This run uses the IHP SG13G2 PDK with a modified .lib file. The gates' delay, capacitance and power values were changed, so the results differ from those of the original IHP SG13G2. The other PDK files (.lef, .gds, wire RC) are unchanged.

**src/rtl/alu_result_display.sv**
```systemverilog
// ALU result display stage: sequential double-dabble conversion of an 8-bit result
// into sign + 3 BCD digits, shown on a 4-digit multiplexed common-anode 7-segment display.
module alu_result_display #(
    parameter int REFRESH_DIV = 100000,
    parameter int CNT_W       = 17
) (
    input  logic       clk,
    input  logic       reset,
    input  logic [7:0] value,
    input  logic       signed_mode,
    output logic [6:0] seg,
    output logic [3:0] an,
    output logic       dp,
    output logic       busy
);

    localparam logic [6:0]       SEG_BLANK = 7'h7F;
    localparam logic [6:0]       SEG_MINUS = 7'h3F;
    localparam logic [CNT_W-1:0] REF_LAST  = CNT_W'(REFRESH_DIV - 1);

    typedef enum logic [1:0] {
        S_IDLE  = 2'd0,
        S_SHIFT = 2'd1,
        S_LOAD  = 2'd2
    } state_t;

    state_t           r_state;
    state_t           w_state_nxt;
    logic             w_start;

    logic [8:0]       r_last_pair;
    logic [8:0]       r_conv_pair;
    logic             r_force;
    logic             r_conv_neg;
    logic             r_busy;
    logic [7:0]       r_mag;
    logic [11:0]      r_bcd;
    logic [2:0]       r_bit_cnt;

    logic [3:0]       r_hund;
    logic [3:0]       r_tens;
    logic [3:0]       r_ones;
    logic             r_neg;

    logic [CNT_W-1:0] r_ref_cnt;
    logic [1:0]       r_idx;
    logic [6:0]       r_seg;
    logic [3:0]       r_an;

    logic [8:0]       w_pair;
    logic             w_in_neg;
    logic [7:0]       w_in_mag;
    logic [11:0]      w_bcd_adj;
    logic             w_wrap;
    logic [6:0]       w_seg_nxt;
    logic [3:0]       w_an_nxt;

    function automatic logic [6:0] f_seg7(input logic [3:0] d);
        case (d)
            4'd0:    f_seg7 = 7'h40;
            4'd1:    f_seg7 = 7'h79;
            4'd2:    f_seg7 = 7'h24;
            4'd3:    f_seg7 = 7'h30;
            4'd4:    f_seg7 = 7'h19;
            4'd5:    f_seg7 = 7'h12;
            4'd6:    f_seg7 = 7'h02;
            4'd7:    f_seg7 = 7'h78;
            4'd8:    f_seg7 = 7'h00;
            4'd9:    f_seg7 = 7'h10;
            default: f_seg7 = SEG_BLANK;
        endcase
    endfunction

    assign w_pair   = {signed_mode, value};
    assign w_in_neg = signed_mode & value[7];
    assign w_in_mag = w_in_neg ? (~value + 8'd1) : value;

    // Converter FSM: the pair compare is only evaluated in IDLE, so inputs are ignored while busy.
    always_ff @(posedge clk or posedge reset) begin
        if (reset) r_state <= S_IDLE;
        else       r_state <= w_state_nxt;
    end

    always_comb begin
        w_state_nxt = r_state;
        w_start     = 1'b0;
        case (r_state)
            S_IDLE: begin
                if ((w_pair != r_last_pair) || r_force) begin
                    w_start     = 1'b1;
                    w_state_nxt = S_SHIFT;
                end
            end
            S_SHIFT: if (r_bit_cnt == 3'd7) w_state_nxt = S_LOAD;
            S_LOAD:  w_state_nxt = S_IDLE;
            default: w_state_nxt = S_IDLE;
        endcase
    end

    always_comb begin
        w_bcd_adj = r_bcd;
        for (int i = 0; i < 3; i++) begin
            if (r_bcd[4*i +: 4] >= 4'd5) w_bcd_adj[4*i +: 4] = r_bcd[4*i +: 4] + 4'd3;
        end
    end

    always_ff @(posedge clk or posedge reset) begin
        if (reset) begin
            r_last_pair <= '0;
            r_conv_pair <= '0;
            r_force     <= 1'b1;
            r_conv_neg  <= 1'b0;
            r_busy      <= 1'b0;
            r_mag       <= '0;
            r_bcd       <= '0;
            r_bit_cnt   <= '0;
            r_hund      <= '0;
            r_tens      <= '0;
            r_ones      <= '0;
            r_neg       <= 1'b0;
        end else begin
            case (r_state)
                S_IDLE: begin
                    if (w_start) begin
                        r_mag       <= w_in_mag;
                        r_bcd       <= '0;
                        r_bit_cnt   <= '0;
                        r_conv_neg  <= w_in_neg;
                        r_conv_pair <= w_pair;
                        r_force     <= 1'b0;
                        r_busy      <= 1'b1;
                    end
                end
                S_SHIFT: begin
                    r_bcd     <= {w_bcd_adj[10:0], r_mag[7]};
                    r_mag     <= {r_mag[6:0], 1'b0};
                    r_bit_cnt <= r_bit_cnt + 3'd1;
                end
                S_LOAD: begin
                    r_hund      <= r_bcd[11:8];
                    r_tens      <= r_bcd[7:4];
                    r_ones      <= r_bcd[3:0];
                    r_neg       <= r_conv_neg;
                    r_last_pair <= r_conv_pair;
                    r_busy      <= 1'b0;
                end
                default: r_busy <= 1'b0;
            endcase
        end
    end

    assign w_wrap = (r_ref_cnt == REF_LAST);

    always_ff @(posedge clk or posedge reset) begin
        if (reset) begin
            r_ref_cnt <= '0;
            r_idx     <= '0;
        end else begin
            r_ref_cnt <= w_wrap ? '0 : r_ref_cnt + 1'b1;
            if (w_wrap) r_idx <= r_idx + 2'd1;
        end
    end

    // Leading-zero blanking: tens only blanks when hundreds is also zero.
    always_comb begin
        w_seg_nxt = SEG_BLANK;
        case (r_idx)
            2'd0: w_seg_nxt = f_seg7(r_ones);
            2'd1: w_seg_nxt = (r_hund == 4'd0 && r_tens == 4'd0) ? SEG_BLANK : f_seg7(r_tens);
            2'd2: w_seg_nxt = (r_hund == 4'd0) ? SEG_BLANK : f_seg7(r_hund);
            default: w_seg_nxt = r_neg ? SEG_MINUS : SEG_BLANK;
        endcase
    end

    assign w_an_nxt = ~(4'b0001 << r_idx);

    always_ff @(posedge clk or posedge reset) begin
        if (reset) begin
            r_seg <= SEG_BLANK;
            r_an  <= 4'hF;
        end else begin
            r_seg <= w_seg_nxt;
            r_an  <= w_an_nxt;
        end
    end

    assign seg  = r_seg;
    assign an   = r_an;
    assign dp   = 1'b1;
    assign busy = r_busy;

endmodule

```
**config.mk**
```make
export PLATFORM = ihp-sg13g2
export DESIGN_NAME = alu_result_display
export DESIGN_NICKNAME = d
export VERILOG_FILES = /design/src/rtl/alu_result_display.sv
export SDC_FILE = /design/constraint.sdc
export NUM_CORES = 1
export LEC_CHECK = 0
export ABC_AREA = 1
export BUFFER_PORTS_ARGS = -buffer_cell sg13g2_buf_2
export CORE_MARGIN = 22
export CORE_UTILIZATION = 61
export CTS_BUF_LIST = sg13g2_buf_2 sg13g2_buf_4 sg13g2_buf_8
export CTS_CLUSTER_DIAMETER = 60
export DETAILED_ROUTE_END_ITERATION = 10
export LIB_FILES = /design/modified/sg13g2_stdcell_typ_1p20V_25C.lib
export PLACE_DENSITY_LB_ADDON = 0.1
export SYNTH_ARGS = -nofsm -noshare
export SYNTH_HDL_FRONTEND = slang
export SYNTH_SLANG_ARGS = --single-unit
```
**constraint.sdc**
```tcl
create_clock -name clk -period 4.2 [get_ports clk]
set_input_delay 1.05 -clock clk [delete_from_list [all_inputs] [get_ports clk]]
set_output_delay 1.05 -clock clk [all_outputs]
set_load 0.01 [all_outputs]
```
**ihp-sg13g2_excerpts/config.mk**
```make
# Excerpt of ihp-sg13g2/config.mk
# A value set with ?= is a default, which the design's own settings replace.
export DONT_USE_CELLS += \
sg13g2_lgcp_1 \
sg13g2_sighold \
sg13g2_slgcp_1 \
sg13g2_dfrbp_2
export MIN_ROUTING_LAYER    ?= Metal2
export MAX_ROUTING_LAYER    ?= Metal5
```
**ihp-sg13g2_excerpts/tech.lef**
```lef
# Excerpt of ihp-sg13g2/lef/sg13g2_tech.lef
LAYER Metal2
  TYPE ROUTING ;
  DIRECTION VERTICAL ;
  PITCH 0.48 ;
  WIDTH 0.20 ;
END Metal2
LAYER Metal3
  TYPE ROUTING ;
  DIRECTION HORIZONTAL ;
  PITCH 0.42 ;
  WIDTH 0.20 ;
END Metal3
LAYER Metal4
  TYPE ROUTING ;
  DIRECTION VERTICAL ;
  PITCH 0.48 ;
  WIDTH 0.20 ;
END Metal4
LAYER Metal5
  TYPE ROUTING ;
  DIRECTION HORIZONTAL ;
  PITCH 0.42 ;
  WIDTH 0.20 ;
END Metal5
# Excerpt of ihp-sg13g2/lef/sg13g2_stdcell.lef
SITE CoreSite
  CLASS CORE ;
  SIZE 0.48 BY 3.78 ;
END CoreSite
```
**ihp-sg13g2_excerpts/setRC.tcl**
```tcl
# Excerpt of ihp-sg13g2/setRC.tcl
# Resistance in kohm and capacitance in pF, per um of wire. Final timing uses extracted values instead.
set_layer_rc -layer Metal2 -resistance 2.53519E-03 -capacitance 1.69121E-04
set_layer_rc -layer Metal3 -resistance 1.54329E-03 -capacitance 1.82832E-04
set_layer_rc -layer Metal4 -resistance 6.31424E-04 -capacitance 1.66454E-04
set_layer_rc -layer Metal5 -resistance 6.84051E-04 -capacitance 8.57431E-05
set_wire_rc -signal -resistance 2.07259E-03 -capacitance 1.73072E-04
set_wire_rc -clock -resistance 2.48603E-03 -capacitance 1.44812E-04
```
**ihp-sg13g2_excerpts/modified/cells.lib**
```liberty
/* Modified .lib (not the original IHP SG13G2 values) */
/* An excerpt, not the whole library; the values are the modified ones that the flow read. Cells:
   for some kinds of gate, the type with the most instances after synthesis of the first run. It
   also covers part of the worst setup path after layout of the first run. Some of that path's arcs
   have their delay table, with only the index points near the path's slews and loads. The other
   tables are samples, cut to their first index points. Other cells, attributes and tables are
   omitted. */
/* /design/modified/sg13g2_stdcell_typ_1p20V_25C.lib (modified) */
library (sg13g2_stdcell_typ_1p20V_25C) {
  delay_model : table_lookup;
  capacitive_load_unit (1,pf);
  leakage_power_unit : "1pW";
  time_unit : "1ns";
  voltage_unit : "1V";
  nom_voltage : 1.2;
  power_lut_template (POWER_7x7ds1) {
    variable_1 : input_transition_time;
    variable_2 : total_output_net_capacitance;
  }
  lu_table_template (TIMING_DELAY_7x7ds1) {
    variable_1 : input_net_transition;
    variable_2 : total_output_net_capacitance;
  }
  power_lut_template (passive_POWER_7x1ds1) {
    variable_1 : input_transition_time;
  }
  cell (sg13g2_a21oi_1) {
    area : 9.072;
    cell_leakage_power : 168.281;
    pin (Y) {
      direction : "output";
      function : "!((A1*A2)+B1)";
      timing () {
        related_pin : "A1";
        timing_sense : negative_unate;
        timing_type : combinational;
        cell_rise (TIMING_DELAY_7x7ds1) {
          index_1 ("0.0186, 0.0966");
          index_2 ("0.001, 0.0234, 0.039");
          values ( \
            "0.0713035, 0.271629, 0.408479", \
            "0.110425, 0.320966, 0.458461" \
          );
        }
      }
    }
    pin (A1) {
      direction : "input";
      capacitance : 0.00286322;
    }
    pin (A2) {
      direction : "input";
      capacitance : 0.00289702;
    }
    pin (B1) {
      direction : "input";
      capacitance : 0.00273438;
    }
  }
  cell (sg13g2_and2_1) {
    area : 9.072;
    cell_leakage_power : 149.995;
    pin (X) {
      direction : "output";
      function : "(A*B)";
      timing () {
        related_pin : "A";
        timing_sense : positive_unate;
        timing_type : combinational;
        cell_rise (TIMING_DELAY_7x7ds1) {
          index_1 ("0.0186, 0.0966");
          index_2 ("0.001, 0.0234");
          values ( \
            "0.100109, 0.203974", \
            "0.148716, 0.25405" \
          );
        }
      }
    }
    pin (A) {
      direction : "input";
      capacitance : 0.00256799;
    }
    pin (B) {
      direction : "input";
      capacitance : 0.00256148;
    }
  }
  cell (sg13g2_buf_1) {
    area : 7.2576;
    cell_leakage_power : 151.134;
    pin (X) {
      direction : "output";
      function : "A";
      timing () {
        related_pin : "A";
        timing_sense : positive_unate;
        timing_type : combinational;
        cell_rise (TIMING_DELAY_7x7ds1) {
          index_1 ("0.0186, 0.0966, 0.174");
          index_2 ("0.0234, 0.039, 0.0648");
          values ( \
            "0.130306, 0.179547, 0.260825", \
            "0.168628, 0.217949, 0.2991", \
            "0.19298, 0.242208, 0.323495" \
          );
        }
      }
    }
    pin (A) {
      direction : "input";
      capacitance : 0.00183335;
    }
  }
  cell (sg13g2_dfrbpq_1) {
    area : 48.9888;
    cell_leakage_power : 398.202;
    pin (Q) {
      direction : "output";
      function : "IQ";
      timing () {
        related_pin : "CLK";
        timing_sense : non_unate;
        timing_type : rising_edge;
        cell_rise (TIMING_DELAY_7x7ds1) {
          index_1 ("0.0186, 0.0966, 0.174");
          index_2 ("0.001, 0.0234");
          values ( \
            "0.14537, 0.206047", \
            "0.180311, 0.241523", \
            "0.204183, 0.265283" \
          );
        }
      }
    }
    pin (CLK) {
      direction : "input";
      capacitance : 0.00238192;
      internal_power () {
        rise_power (passive_POWER_7x1ds1) {
          index_1 ("0.0186, 0.0966");
          values ( \
            "0.0132562, 0.0127926" \
          );
        }
      }
    }
    pin (D) {
      direction : "input";
      capacitance : 0.00122087;
    }
    pin (RESET_B) {
      direction : "input";
      capacitance : 0.00437453;
    }
    ff (IQ,IQN) {
      clear : "RESET_B'";
      clocked_on : "CLK";
      next_state : "D";
    }
  }
  cell (sg13g2_inv_1) {
    area : 5.4432;
    cell_leakage_power : 58.593;
    pin (Y) {
      direction : "output";
      function : "!(A)";
    }
    pin (A) {
      direction : "input";
      capacitance : 0.00332624;
    }
  }
  cell (sg13g2_inv_4) {
    area : 10.8864;
    pin (Y) {
      direction : "output";
      function : "!(A)";
      timing () {
        related_pin : "A";
        timing_sense : negative_unate;
        timing_type : combinational;
        cell_rise (TIMING_DELAY_7x7ds1) {
          index_1 ("0.0186, 0.0966");
          index_2 ("0.001, 0.0936");
          values ( \
            "0.0290754, 0.146873", \
            "0.0540548, 0.220674" \
          );
        }
      }
    }
    pin (A) {
      direction : "input";
      capacitance : 0.0130165;
    }
  }
  cell (sg13g2_mux2_1) {
    area : 18.144;
    cell_leakage_power : 241.412;
    pin (X) {
      direction : "output";
      function : "(!S*A0)+(S*A1)";
      timing () {
        related_pin : "A0";
        timing_sense : positive_unate;
        timing_type : combinational;
        cell_rise (TIMING_DELAY_7x7ds1) {
          index_1 ("0.0186, 0.0966");
          index_2 ("0.001, 0.0234");
          values ( \
            "0.123642, 0.234164", \
            "0.179222, 0.290264" \
          );
        }
      }
    }
    pin (A0) {
      direction : "input";
      capacitance : 0.00286397;
    }
    pin (A1) {
      direction : "input";
      capacitance : 0.00297115;
    }
    pin (S) {
      direction : "input";
      capacitance : 0.00520182;
    }
  }
  cell (sg13g2_nand2_1) {
    area : 7.2576;
    cell_leakage_power : 97.4947;
    pin (Y) {
      direction : "output";
      function : "!(A*B)";
      timing () {
        related_pin : "A";
        timing_sense : negative_unate;
        timing_type : combinational;
        cell_fall (TIMING_DELAY_7x7ds1) {
          index_1 ("0.0966, 0.174");
          index_2 ("0.001, 0.0234");
          values ( \
            "0.0561071, 0.175535", \
            "0.0697191, 0.21327" \
          );
        }
      }
      internal_power () {
        related_pin : "B";
        rise_power (POWER_7x7ds1) {
          index_1 ("0.0186, 0.0966, 0.174");
          index_2 ("0.001, 0.0234, 0.039");
          values ( \
            "0.00178388, 0.0019188, 0.00189623", \
            "0.00164437, 0.00179431, 0.00179907", \
            "0.00175076, 0.00173792, 0.00177185" \
          );
        }
      }
    }
    pin (A) {
      direction : "input";
      capacitance : 0.00219331;
    }
    pin (B) {
      direction : "input";
      capacitance : 0.00226337;
    }
  }
  cell (sg13g2_nor2_1) {
    area : 7.2576;
    cell_leakage_power : 87.8989;
    pin (Y) {
      direction : "output";
      function : "!(A+B)";
    }
    pin (A) {
      direction : "input";
      capacitance : 0.00331434;
    }
    pin (B) {
      direction : "input";
      capacitance : 0.00318178;
    }
  }
  cell (sg13g2_nor2_2) {
    area : 10.8864;
    pin (Y) {
      direction : "output";
      function : "!(A+B)";
      timing () {
        related_pin : "B";
        timing_sense : negative_unate;
        timing_type : combinational;
        cell_fall (TIMING_DELAY_7x7ds1) {
          index_1 ("0.0966, 0.174, 0.3294");
          index_2 ("0.001, 0.0234");
          values ( \
            "0.0421103, 0.0948843", \
            "0.0529542, 0.123022", \
            "0.06603, 0.163886" \
          );
        }
      }
    }
    pin (A) {
      direction : "input";
      capacitance : 0.00632562;
    }
    pin (B) {
      direction : "input";
      capacitance : 0.00610871;
    }
  }
  cell (sg13g2_nor4_1) {
    area : 10.8864;
    pin (Y) {
      direction : "output";
      function : "!(A+B+C+D)";
      timing () {
        related_pin : "C";
        timing_sense : negative_unate;
        timing_type : combinational;
        cell_rise (TIMING_DELAY_7x7ds1) {
          index_1 ("0.0186, 0.0966, 0.174");
          index_2 ("0.001, 0.0234");
          values ( \
            "0.106418, 0.397357", \
            "0.132507, 0.425522", \
            "0.151016, 0.452206" \
          );
        }
      }
    }
    pin (A) {
      direction : "input";
      capacitance : 0.00325556;
    }
    pin (B) {
      direction : "input";
      capacitance : 0.00327327;
    }
    pin (C) {
      direction : "input";
      capacitance : 0.00323984;
    }
    pin (D) {
      direction : "input";
      capacitance : 0.00308752;
    }
  }
  cell (sg13g2_o21ai_1) {
    area : 9.072;
    cell_leakage_power : 97.5128;
    pin (Y) {
      direction : "output";
      function : "!((A1+A2)*B1)";
      timing () {
        related_pin : "A2";
        timing_sense : negative_unate;
        timing_type : combinational;
        cell_fall (TIMING_DELAY_7x7ds1) {
          index_1 ("0.0966, 0.174");
          index_2 ("0.001, 0.0234");
          values ( \
            "0.104485, 0.281797", \
            "0.125703, 0.330079" \
          );
        }
      }
      internal_power () {
        related_pin : "B1";
        rise_power (POWER_7x7ds1) {
          index_1 ("0.0186, 0.0966, 0.174");
          index_2 ("0.001, 0.0234, 0.039");
          values ( \
            "0.00224398, 0.00292447, 0.00291437", \
            "0.00204077, 0.00261173, 0.00266336", \
            "0.00223724, 0.00242005, 0.00260073" \
          );
        }
      }
    }
    pin (A1) {
      direction : "input";
      capacitance : 0.00266352;
    }
    pin (A2) {
      direction : "input";
      capacitance : 0.00263907;
    }
    pin (B1) {
      direction : "input";
      capacitance : 0.00253561;
    }
  }
  cell (sg13g2_or2_1) {
    area : 9.072;
    cell_leakage_power : 176.938;
    pin (X) {
      direction : "output";
      function : "(A+B)";
      timing () {
        related_pin : "A";
        timing_sense : positive_unate;
        timing_type : combinational;
        cell_rise (TIMING_DELAY_7x7ds1) {
          index_1 ("0.0186, 0.0966, 0.174");
          index_2 ("0.001, 0.0234, 0.039");
          values ( \
            "0.060876, 0.132128, 0.179036", \
            "0.101013, 0.17283, 0.219795", \
            "0.126897, 0.199653, 0.246574" \
          );
        }
      }
    }
    pin (A) {
      direction : "input";
      capacitance : 0.00269094;
    }
    pin (B) {
      direction : "input";
      capacitance : 0.00250386;
    }
  }
  cell (sg13g2_tiehi) {
    area : 7.2576;
    cell_leakage_power : 95.8091;
    pin (L_HI) {
      direction : "output";
      function : "1";
    }
  }
  cell (sg13g2_xnor2_1) {
    area : 14.5152;
    cell_leakage_power : 155.814;
    pin (Y) {
      direction : "output";
      function : "!(A^B)";
      timing () {
        related_pin : "A";
        timing_sense : non_unate;
        timing_type : combinational;
        cell_rise (TIMING_DELAY_7x7ds1) {
          index_1 ("0.0186, 0.0966");
          index_2 ("0.001, 0.0234");
          values ( \
            "0.056028, 0.192007", \
            "0.0843959, 0.22514" \
          );
        }
      }
    }
    pin (A) {
      direction : "input";
      capacitance : 0.00517205;
    }
    pin (B) {
      direction : "input";
      capacitance : 0.00468125;
    }
  }
}
```
(results with the modified .lib)
# Cells and area after synthesis of the first run, for the excerpt's cell types
[synth_cells_by_type]
columns = ["cell", "n", "area_um2"]
rows = [
  ["nand2_1", 120, 870.9],
  ["dfrbpq_1", 89, 4360.0],
  ["inv_1", 70, 381.0],
  ["o21ai_1", 45, 408.2],
  ["nor2_1", 38, 275.8],
  ["a21oi_1", 27, 244.9],
  ["buf_1", 15, 108.9],
  ["xnor2_1", 12, 174.2],
  ["nor4_1", 7, 76.2],
  ["mux2_1", 6, 108.9],
  ["and2_1", 3, 27.2],
  ["inv_4", 1, 10.9],
  ["nor2_2", 1, 10.9],
  ["or2_1", 1, 9.1],
  ["tiehi", 1, 7.3],
  ["other types (15)", 88, 921.6],
  ["total", 524, 7996.0],
]

# Slew, load and delay along the final worst setup path of the first run
# Loads are pin plus wire capacitance. Wire resistance can move a delay away from a plain table lookup.
[layout_launch]
path_kind = "in2reg"
input_arrival_ns = 1.0500
[layout_path_arcs]
columns = ["cell", "pins", "edge_in_out", "input_wire_delay_ns", "input_transition_ns", "fanout", "load_cap_pF", "cell_delay_ns"]
rows = [
  ["buf_2", "A -> X", "fall -> fall", 0.0000, 0.0001, 2, 0.0090, 0.0712],
  ["inv_1", "A -> Y", "fall -> rise", 0.0001, 0.0292, 5, 0.0190, 0.1349],
  ["o21ai_1", "A2 -> Y", "rise -> fall", 0.0001, 0.1467, 1, 0.0049, 0.1521],
  ["nor4_1", "C -> Y", "fall -> rise", 0.0000, 0.0881, 1, 0.0030, 0.1559],
  ["nand4_1", "A -> Y", "rise -> fall", 0.0000, 0.1315, 3, 0.0100, 0.1796],
  ["nor2b_1", "A -> Y", "fall -> rise", 0.0001, 0.1647, 1, 0.0068, 0.1218],
  ["nor2_2", "B -> Y", "rise -> fall", 0.0000, 0.1068, 2, 0.0158, 0.0799],
  ["inv_4", "A -> Y", "fall -> rise", 0.0001, 0.0565, 8, 0.0309, 0.0866],
  ["buf_1", "A -> X", "rise -> rise", 0.0008, 0.0762, 8, 0.0293, 0.1769],
  ["buf_1", "A -> X", "rise -> rise", 0.0004, 0.1416, 8, 0.0317, 0.2085],
  ["nand2_1", "A -> Y", "rise -> fall", 0.0004, 0.1528, 1, 0.0026, 0.0758],
  ["nand2_1", "A -> Y", "fall -> rise", 0.0000, 0.0539, 1, 0.0036, 0.0434],
]
[layout_path_end]
arrival_ns = 2.5390
required_ns = 4.4436
slack_ns = 1.9047

(results with the modified .lib)
==> metrics.md, run 1 <==
| Metric | Value |
|---|---|
| Post-CTS setup repair buffer count | 0 |
| Synth cell count leaders | nand2_1, dfrbpq_1, inv_1 |
| Worst setup EP type | flop |
| First-pass GRT wire length | 18.8 mm |
| Post-synthesis mux area share | 1.36% |
| ANT cells | 0 |
| Main combinational cell family by area after synthesis | simple AND/OR/NAND/NOR gates |
| Num CTS Buffers | 17 |
| Pre-Repair DR Iteration Count | 4 |
| Worst path arrival time | 2540 ps |
| Final WL | 11.0 mm |
| Ratio of cells with drive above 1 in the final layout | 9.83% |
| Die Span Y | 158 um |
| Cell Area, Placed | 8260 sq um |
| Largest net degree at the start of global routing | 17 |
| Sum of negative setup slack | 0 ps |
| CTS max path bufs | 2 |
| Max-Cap Viols | 0 |
| Core Rows | 30 |
| Failing checks | max-fanout violations |
| Hold Vio Cnt, Final | 0 |
| Design area | 8710 sq um |
| DRC viols | 0 |
| RSZ-0062 raised after global routing | false |
| Post-DP HPWL | 8.44 mm |
| Wire per inst | 19.0 um |
| Final cell count without fillers | 580 |
| Vias after detailed routing | 3309 |
| IO buf count | 22 |
| Ys Warns | 1 |
| Simple-Gate Fraction of Synth Area | 24.4% |
| Count of cell types in the netlist | 30 |
| Yosys top cell area share | 54.5% |
| Vias in the first global route | 3422 |
| Xor and xnor area share after synthesis | 3.45% |
| Worst setup margin | 1900 ps |
| Tmin final | 2300 ps |
| Min-Delay Startpoint | r_ref_cnt[1]$_DFF_PP0_ |
| Hold-fix buffers, CTS | 0 |
| GRT Util Overall | 6.26% |
| Compound-gate portion of the synthesized area | 9.26% |
| Fmax | 0.436 GHz |
| Final GP Congestion | 0.494 |
| Worst EP required | 4440 ps |
| Synth Instances | 524 |
| Pwr per Cell Area | 367 nW/um^2 |
| ANT nets after route | 0 |
| Grt ovf | 0 |
| Worst setup path startpoint | value[3] |
| Critical Path Fanout Max | 8 |
| Placed Cells | 556 |
| Top cells by area, synth | dfrbpq_1, nand2_1, o21ai_1 |
| DIE AREA | 25100 sq um |
| Pleak | 0.447 uW |
| Relative slew slack | 89.5% |
| CTS tree | done |
| Vias per Instance | 5.71 |
| Seq/Total Area, Yosys | 54.5% |
| Clk root buf | buf_4 |
| Max VDD drop | 5990 uV |
| Post-Syn Area per Cell | 15.3 sq um |
| Initial antenna violation count | 0 |
| Count leader, synth | nand2_1 |
| Area leader, netlist | dfrbpq_1 |
| Final setup fails | 0 |
| Hold crit path type | flop to flop |
| Post-CTS resize count | 0 |
| Crit start category | primary input |
| R2r startpoint | r_last_pair[2]$_DFFE_PP0P_ |
| Period utilization | 54.7% |
| Total I/O pin count | 24 |
| Die span in x | 158 um |
| Core Footprint | 13000 sq um |
| Worst-Margin Slew | 263 ps |
| Final core occ | 67.3% |
| Pre-CTS WS | 1550 ps |
| Initial Util | 61.7% |
| Clock skew | 5.92 ps |
| WS Path Type | primary input to flop |
| Post-Syn Nets | 535 |
| Mapped Area | 8000 sq um |
| Later-pin clock latency in the skew report | 360 ps |
| Max-fanout violation count | 1 |
| Flops & latches, synth | 89 |
| Tapcells | 0 |
| Clock transition at the registers of the reported paths | 40 ps |
| H-tree Lvls | 4 |
| Status | finished with violations |
| CTS Sinks | 89 |
| Area growth syn-to-layout | 8.99% |
| Number of nets in the layout | 586 |
| Drt first-iter violations | 175 |
| Top_reg_cell synth | dfrbpq_1 |
| Max-slew violations | 0 |
==> per-stage QoR <==
stage	total power [uW]	hold WS [ps]
after floorplan	2430	238
after global placement	2590	251
after detailed placement	2600	251
after CTS	3210	263
after global routing	3360	278
final	3200	262
==> final cells by class <==
cell class	instances	area, sq um
sequential	89	4360
fill	634	4240
multi-input combinational	342	3080
clock buffer	24	455
timing repair buffer	52	417
inverter	72	399
tie	1	7.26
==> kinds of logic after synthesis <==
family | Yosys count
XOR/XNOR | 19
flip-flops | 89
AND/OR/NAND/NOR | 238
other | 1
multiplexers | 6
buffers and inverters | 92
AO/OA/AOI/OAI | 79
==> metal layers <==
metal | vias up | GRT usage [%] | wire (um)
Metal5 | - | 0 | 0
Metal4 | 0 | 0 | 207
Metal3 | 55 | 9.76 | 4820
Metal2 | 1417 | 16.0 | 6010
Metal1 | 1837 | - | -
==> sequential cells by signal, summed over array words and instances, names as in the netlist <==
name,flops
r_mag,8
seg,7
r_neg,1
r_tens,4
r_ref_cnt,17
busy,1
r_idx,2
r_bit_cnt,3
an,4
r_hund,4
r_conv_neg,1
r_bcd,12
r_force,1
r_last_pair,9
r_conv_pair,9
r_ones,4
r_state,2
==> worst paths after layout <==
kind                                         endpoint  depth (start not counted)  slack, ps
max                             r_bcd[10]$_DFFE_PP0P_                         12       1900
max in group asynchronous  r_conv_pair[2]$_DFFE_PP0P_                          6       2180
min in group asynchronous           r_neg$_DFFE_PP0P_                          2       1050
max reg2reg                     r_bcd[10]$_DFFE_PP0P_                         11       2560
min                            r_ref_cnt[1]$_DFF_PP0_                          1        260
min reg2reg                    r_ref_cnt[1]$_DFF_PP0_                          1        260
==> worst max-delay path: stages <==
cell and delay (ps):
buf_2 70, inv_1 130, o21ai_1 150, nor4_1 160, nand4_1 180, nor2b_1 120, nor2_2 80, inv_4 90
buf_1 180, buf_1 210, nand2_1 80, nand2_1 40
==> placed cells by master (no fill, tap or decap), types with 12 or more instances in the layout <==
master,synthesis,final
nand3_1,23,23
dfrbpq_1,89,89
a21oi_1,27,27
xnor2_1,12,12
buf_2,5,29
nor2_1,38,38
buf_8,0,16
inv_1,70,70
o21ai_1,45,45
nand2_1,120,120
buf_1,15,30
==> power breakdown <==
group	internal (uW)	switching, uW	total, uW
Combinational	301	340	642
Clock	427	186	613
Sequential	1830	112	1950
Total	2560	639	3200
(Power assumes the default switching activity.)
==> run 2: changes to the inputs <==
--- a/config.mk
+++ b/config.mk
@@ -5,10 +5,10 @@
 export SDC_FILE = /design/constraint.sdc
 export NUM_CORES = 1
 export LEC_CHECK = 0
-export ABC_AREA = 1
+export ABC_AREA = 0
 export BUFFER_PORTS_ARGS = -buffer_cell sg13g2_buf_2
 export CORE_MARGIN = 22
-export CORE_UTILIZATION = 61
+export CORE_UTILIZATION = 56
 export CTS_BUF_LIST = sg13g2_buf_2 sg13g2_buf_4 sg13g2_buf_8
 export CTS_CLUSTER_DIAMETER = 60
 export DETAILED_ROUTE_END_ITERATION = 10
==> constraint.sdc (replaced) <==
create_clock -name clk -period 2.1 [get_ports clk]
set_input_delay 0.525 -clock clk [delete_from_list [all_inputs] [get_ports clk]]
set_output_delay 0.525 -clock clk [all_outputs]
set_load 0.01 [all_outputs]
(results with the modified .lib)
==> metrics.md, run 2 <==
| Metric | Value |
|---|---|
| Max FFs per register | 17 (unchanged) |
| Final core occ | 59.9% (-7.3 points) |
| Yosys top cell area share | 52.1% (-2.4 points) |
| Sum of negative setup slack | 0 ps (unchanged) |
| R2r startpoint | r_hund[0]$_DFFE_PP0P_ |
| Wire length on Metal2 | 6.53 mm (+8.7%) |
| Largest net degree at the start of global routing | 17 (unchanged) |
| P_sw | 1310 uW (+100%) |
| Hold Vio Cnt, Final | 0 (unchanged) |
| Slowest stage delay, CP | 400 ps (+190 ps) |
| Pre-CTS WS | 225 ps (-1330 ps) |
| Storage element area | 4360 sq um (unchanged) |
| Design area | 8840 sq um (+1.4%) |
| Top_reg_cell synth | dfrbpq_1 |
| Core Rows | 32 (+6.7%) |
| Wire length on Metal4 | 389 um (+88%) |
| Worst setup path startpoint | value[0] |
| Critical path endpoint | r_mag[6]$_DFFE_PP0P_ |
| Pleak | 0.618 uW (+38%) |
| Synth Instances | 477 (-9.0%) |
| Die span in x | 166 um (+4.9%) |
| IO buf count | 22 (unchanged) |
| Ys Warns | 1 (unchanged) |
| Initial antenna violation count | 0 (unchanged) |
| Max-fanout violation count | 1 (unchanged) |
| Regs by FF count | r_ref_cnt (17), r_bcd (12) |
| Max-Cap Viols | 0 (unchanged) |
| DRC viols | 0 (unchanged) |
| Total I/O pin count | 24 (unchanged) |
| Metal3 Wirelength | 5.19 mm (+7.7%) |
| Vias per Instance | 6.41 (+12%) |
| Relative slew slack | 83.1% (-6.4 points) |
| Die Span Y | 166 um (+4.9%) |
| Area growth syn-to-layout | 5.71% |
| Grt ovf | 0 (unchanged) |
| Crit Reg-Reg Endpoint | seg[3]$_DFF_PP1_ |
| DIE AREA | 27600 sq um (+10%) |
| Flops & latches, synth | 89 (unchanged) |
| CTS tree | done |
| Cell Area, Placed | 8380 sq um (+1.5%) |
| Post-CTS resize count | 0 (unchanged) |
| GRT Util Overall | 6.10% (-0.16 points) |
| Core Footprint | 14700 sq um (+14%) |
| Crit-path slowest cell | nor4_1 |
| Final GP Congestion | 0.488 (-1.2%) |
| Sw Share | 19.6% (-0.39 points) |
| Clk root buf | buf_4 |
| Worst EP required | 2340 ps (-2100 ps) |
| Vias in the first global route | 3291 (-3.8%) |
| Tapcells | 0 (unchanged) |
| Count of cell types in the netlist | 35 (+17%) |
| Later-pin clock latency in the skew report | 360 ps (about the same) |
| Worst Reg-to-Reg Cells | 5 (-6) |
| Hold crit path type | flop to flop |
| Clock transition at the registers of the reported paths | 40 ps (about the same) |
| Post-CTS setup repair buffer count | 0 (unchanged) |
| Multi-input gate area | 3310 sq um (+7.8%) |
| ANT nets after route | 0 (unchanged) |
| Worst-Margin Slew | 424 ps (+161 ps) |
| Hold-fix buffers, CTS | 0 (unchanged) |
| H-tree Lvls | 4 (unchanged) |
| Critical Path Fanout Max | 7 (-1) |
| Failing checks | max-fanout violations |
| Post-DP HPWL | 9.10 mm (+7.8%) |
| Num CTS Buffers | 17 (unchanged) |
| Area leader, netlist | dfrbpq_1 |
| Post-Syn Area per Cell | 17.5 sq um (+15%) |
| Mapped Area | 8360 sq um (+4.6%) |
| Internal cell power | 5360 uW (+110%) |
| Worst setup EP type | flop |
| Ratio of cells with drive above 1 in the final layout | 10.4% (+0.60 points) |
| WS Path Type | primary input to flop |
| Vias after detailed routing | 3318 (+0.27%) |
| Comb power frac | 23.1% (+3.1 points) |
| Top cells by area, synth | dfrbpq_1, mux2_1, o21ai_1 |
| Commonest non-fill, non-tap cell in the layout | dfrbpq_1 |
| Most frequent cells in the layout | dfrbpq_1, o21ai_1, nand2_1 |
| Max VDD drop | 17000 uV (+180%) |
| Fmax | 0.654 GHz |
| Final WL | 12.1 mm (+9.8%) |
| Worst-path cell chain | buf_2 -> nor4_1 -> a21oi_1 -> xnor2_1 -> a22oi_1 -> mux2_1 |
| Worst setup margin | 571 ps (-1330 ps) |
| ANT cells | 0 (unchanged) |
| Pwr per Cell Area | 755 nW/um^2 (+110%) |
| Seq/Total Area, Yosys | 52.1% (-2.4 points) |
| Number of nets in the layout | 524 (-11%) |
| Post-Syn Nets | 488 (-8.8%) |
| Reg with most FFs | r_ref_cnt |
| Clock skew | 6.71 ps (+0.792 ps) |
| First-pass GRT wire length | 19.9 mm (+6.1%) |
| Crit start category | primary input |
| Count leader, synth | dfrbpq_1 |
| Max-slew violations | 0 (unchanged) |
| Pre-Repair DR Iteration Count | 4 (unchanged) |
| Status | finished with violations |
| Cells on Worst Hold Path | 1 (unchanged) |
| Clock network power share | 18.4% (-0.7 points) |
| Period utilization | 72.8% |
| # fillers | 774 (+22%) |
| Wire per inst | 23.4 um (+23%) |
| FF-to-FF setup slack | 610 ps (-1950 ps) |
| CTS max path bufs | 2 (unchanged) |
| RSZ-0062 raised after global routing | false |
| Initial Util | 56.7% (-5.0 points) |
| Worst path arrival time | 1770 ps (-770 ps) |
| Flop pwr share | 58.5% (-2.3 points) |
| CTS Sinks | 89 (unchanged) |
| Synth cell count leaders | dfrbpq_1, o21ai_1, inv_1, nand2_1, mux2_1 |
| Tmin final | 1530 ps |
| Final setup fails | 0 (unchanged) |
| Drt first-iter violations | 160 (-8.6%) |
[run 2: changes by cell type in the layout (fill, tap and decap cells not counted), sizes merged, moves of 5 or more]
cell,delta
a22oi,+6
nor2,-7
buf,+9
nor2b,-9
nand2b,+5
mux2,+27
nand2,-85
inv,-33
nand3,-11
or2,+9
xnor2,+11
a21oi,-10
a221oi,+8
[run 2: critical path, delay by kind of cell]
family                    cells  cell delay (ps)
and+or+nand+nor               1              400
AOI/OAI and AO/OA             2              380
muxes                         1              200
xor gates and xnor gates      1              150
buffers and inverters         1              110
[run 2: layout make-up]
class	count	area share [%]
Sequential cell	89	49.3
Tie cell	1	0.0821
Multi-Input combinational cell	304	37.5
Timing Repair Buffer	61	5.50
Inverter	39	2.44
Clock buffer	24	5.15
[run 2: per-stage QoR]
step | std cells | total power (uW) | hold slack [ps]
2_1_floorplan | 477 | 5180 | 242
3_3_place_gp | 494 | 5440 | 257
3_5_place_dp | 494 | 5470 | 257
4_1_cts | 518 | 6700 | 267
5_1_grt | 518 | 6970 | 276
6_report | 518 | 6670 | 261
[run 2: worst min-delay path by stage]
stage / from / to / slack [ps]
final: r_ref_cnt[3]$_DFF_PP0_ / r_ref_cnt[3]$_DFF_PP0_ / 260
after global routing: r_ref_cnt[3]$_DFF_PP0_ / r_ref_cnt[3]$_DFF_PP0_ / 280
after CTS: r_ref_cnt[3]$_DFF_PP0_ / r_ref_cnt[3]$_DFF_PP0_ / 270
after detailed placement: r_ref_cnt[3]$_DFF_PP0_ / r_ref_cnt[3]$_DFF_PP0_ / 260
after global placement: r_ref_cnt[3]$_DFF_PP0_ / r_ref_cnt[3]$_DFF_PP0_ / 260
after floorplan: r_ref_cnt[3]$_DFF_PP0_ / r_ref_cnt[3]$_DFF_PP0_ / 240
[run 2: cells by family after synthesis]
logic type,Yosys count,synth area share (%)
compound gates,86,10.4
xor+xnor,34,5.90
buf+inv,83,8.14
flops,89,52.1
mux,34,7.64
other cells,1,0.0868
simple gates,150,15.7
[run 2: metal layers]
layer	vias to the layer above	track usage, %	share of wire [%]
Metal1	1752	-	-
Metal2	1494	16.1	54
Metal3	72	9.13	43
Metal4	0	0	3.2
Metal5	-	0	0
[run 2: power groups by stage]
stage	combinational [uW]	clock, uW	sequential, uW
after floorplan	1390	0	3790
after global placement	1510	0	3930
after detailed placement	1540	0	3930
after CTS	1550	1250	3900
after global routing	1710	1310	3950
final	1540	1230	3900
==> run 3: changes to the inputs <==
==> constraint.sdc (replaced) <==
create_clock -name clk -period 1.3 [get_ports clk]
set_input_delay 0.325 -clock clk [delete_from_list [all_inputs] [get_ports clk]]
set_output_delay 0.325 -clock clk [all_outputs]
set_load 0.01 [all_outputs]
(results with the modified .lib)
==> metrics.md, run 3 (synthesis results as in run 2) <==
| Metric | Value |
|---|---|
| Failing checks | max-fanout violations, negative setup slack |
| WHS | 262 ps (+1.03 ps) |
| Later-pin clock latency in the skew report | 350 ps (about the same) |
| Sum of negative setup slack | -47.9 ps (-47.9 ps) |
| RSZ-0062 raised after global routing | true |
| Max-fanout violation count | 1 (unchanged) |
| Pleak | 0.571 uW (-7.7%) |
| Ratio of cells with drive above 1 in the final layout | 15.4% (+5.0 points) |
| Max FFs per register | 17 (unchanged) |
| Vias after detailed routing | 3449 (+3.9%) |
| Max VDD drop | 11700 uV (-31%) |
| Grt ovf | 0 (unchanged) |
| R2r startpoint | r_last_pair[2]$_DFFE_PP0P_ |
| Die Span Y | 166 um (unchanged) |
| Critical Path Fanout Max | 4 (-3) |
| Vias per Instance | 6.04 (-5.7%) |
| Clock skew | 6.45 ps (-0.260 ps) |
| Initial antenna violation count | 0 (unchanged) |
| Worst setup margin | -23.5 ps (-594 ps) |
| Hold crit path type | primary input to async pin |
| CTS tree | done |
| Clock transition at the registers of the reported paths | 40 ps (about the same) |
| Hold-fix buffers, CTS | 0 (unchanged) |
| Num CTS Buffers | 17 (unchanged) |
| First-pass GRT wire length | 20.5 mm (+3.1%) |
| Period utilization | 102% |
| Total I/O pin count | 24 (unchanged) |
| Worst setup EP type | flop |
| Crit Reg-Reg Endpoint | r_mag[4]$_DFFE_PP0P_ |
| WS Path Type | flop to flop |
| Number of nets in the layout | 577 (+10%) |
| DRC viols | 0 (unchanged) |
| Vias in the first global route | 3420 (+3.9%) |
| Regs by FF count | r_ref_cnt (17), r_bcd (12) |
| Status | finished with violations |
| Drt first-iter violations | 189 (+18%) |
| Crit-path slowest cell | mux2_1 |
| Die span in x | 166 um (unchanged) |
| Initial Util | 56.7% (unchanged) |
| Wire per inst | 22.1 um (-5.4%) |
| Relative slew slack | 89.0% (+5.9 points) |
| Slowest stage delay, CP | 210 ps (-190 ps) |
| Clk root buf | buf_4 |
| Reg with most FFs | r_ref_cnt |
| Worst-path cell chain | xnor2_1 -> nand4_1 -> buf_2 -> nor4_2 -> nor2_2 -> buf_8 -> mux2_1 |
| Core Rows | 32 (unchanged) |
| Fmax | 0.756 GHz |
| Worst Reg-to-Reg Cells | 7 (+2) |
| H-tree Lvls | 4 (unchanged) |
| Area growth syn-to-layout | 12.0% |
| ANT cells | 0 (unchanged) |
| CTS Sinks | 89 (unchanged) |
| Worst path arrival time | 1550 ps (-220 ps) |
| Commonest non-fill, non-tap cell in the layout | dfrbpq_1 |
| GRT Util Overall | 6.31% (+0.21 points) |
| Core Footprint | 14700 sq um (unchanged) |
| ANT nets after route | 0 (unchanged) |
| Final setup fails | 8 (+8) |
| Worst-Margin Slew | 276 ps (-148 ps) |
| # fillers | 743 (-4.0%) |
| Max-Cap Viols | 0 (unchanged) |
| Tapcells | 0 (unchanged) |
| FF-to-FF setup slack | -20 ps (-630 ps) |
| Worst EP required | 1530 ps (-810 ps) |
| Pre-Repair DR Iteration Count | 5 (+1) |
| Largest net degree at the start of global routing | 17 (unchanged) |
| CTS max path bufs | 2 (unchanged) |
| IO buf count | 22 (unchanged) |
| Tmin final | 1320 ps |
| Max-slew violations | 0 (unchanged) |
| Most frequent cells in the layout | dfrbpq_1, buf_1, buf_2 |
| Hold Vio Cnt, Final | 0 (unchanged) |
| Final GP Congestion | 0.488 (-0.12%) |
| Crit start category | flop |
| Post-DP HPWL | 9.61 mm (+5.6%) |
| DIE AREA | 27600 sq um (unchanged) |
| Final WL | 12.6 mm (+4.2%) |
| Pwr per Cell Area | 1180 nW/um^2 (+57%) |
## run 3: cell count changes in the layout (fill, tap and decap cells not counted), moves of 3 or more
cell,delta
buf_1,+32
buf_2,+18
buf_8,+3
dfrbpq_1,-3
dfrbpq_2,+3
nor3_1,-3
nor3_2,+3
## run 3: metal layers
| layer | routed length, um | global-route usage, % | vias to the layer above |
|---|---|---|---|
| Metal5 | 10 | 0 | - |
| Metal4 | 292 | 0 | 2 |
| Metal1 | - | - | 1859 |
| Metal2 | 7120 | 16.9 | 1525 |
| Metal3 | 5200 | 9.26 | 63 |
## run 3: cell type report
type                            count  area, sq um  area share (%)
Clock buffer                       24          455            4.86
Multi-Input combinational cell    304         3360            35.9
Inverter                           39          223            2.38
Tie cell                            1         7.26          0.0775
Sequential cell                    89         4370            46.6
Timing Repair Buffer              114          953            10.2
## run 3: how the worst max path moves through the flow
stage | startpoint | endpoint | slack [ps]
final | r_last_pair[2]$_DFFE_PP0P_ | r_mag[4]$_DFFE_PP0P_ | -20
after global routing | r_last_pair[2]$_DFFE_PP0P_ | r_mag[4]$_DFFE_PP0P_ | -80
after CTS | r_tens[2]$_DFFE_PP0P_ | seg[3]$_DFF_PP1_ | 4
after detailed placement | value[0] | r_bcd[1]$_DFFE_PP0P_ | -240
after global placement | value[0] | r_bcd[1]$_DFFE_PP0P_ | -210
after floorplan | value[0] | r_bcd[6]$_DFFE_PP0P_ | -150
## run 3: worst max-delay path: cells and delay by family (launching register included)
| kind | cells | cell delay, ps |
|---|---|---|
| simple gates | 3 | 440 |
| buf+inv | 2 | 260 |
| mux | 1 | 210 |
| flops | 1 | 190 |
| xor+xnor | 1 | 90 |
## run 3: what timing repair did
action / in CTS / in global routing
gates resized for setup: 2 / 19
pin swaps: 3 / 12
setup buffers: 0 / 8
setup endpoints to repair: 6 / 40
## run 3: power breakdown
group,total (uW),internal (uW),switching [uW]
sequential,6320,5900,412
combinational,2780,1590,1190
clock,1960,1380,586
total,11100,8870,2190
## run 3: per-stage QoR
step           cell area [sq um]  setup slack, ps  util [%]  instances  power (uW)
4_1_cts                     9200             4.18      62.4        563       11000
6_report                    9370            -23.5      63.5        571       11100
3_3_place_gp                8750             -212      59.3        539        8930
3_5_place_dp                8750             -241      59.3        539        8990
2_1_floorplan               8390             -154         -        477        8380
5_1_grt                     9370            -80.8      63.5        571       11500
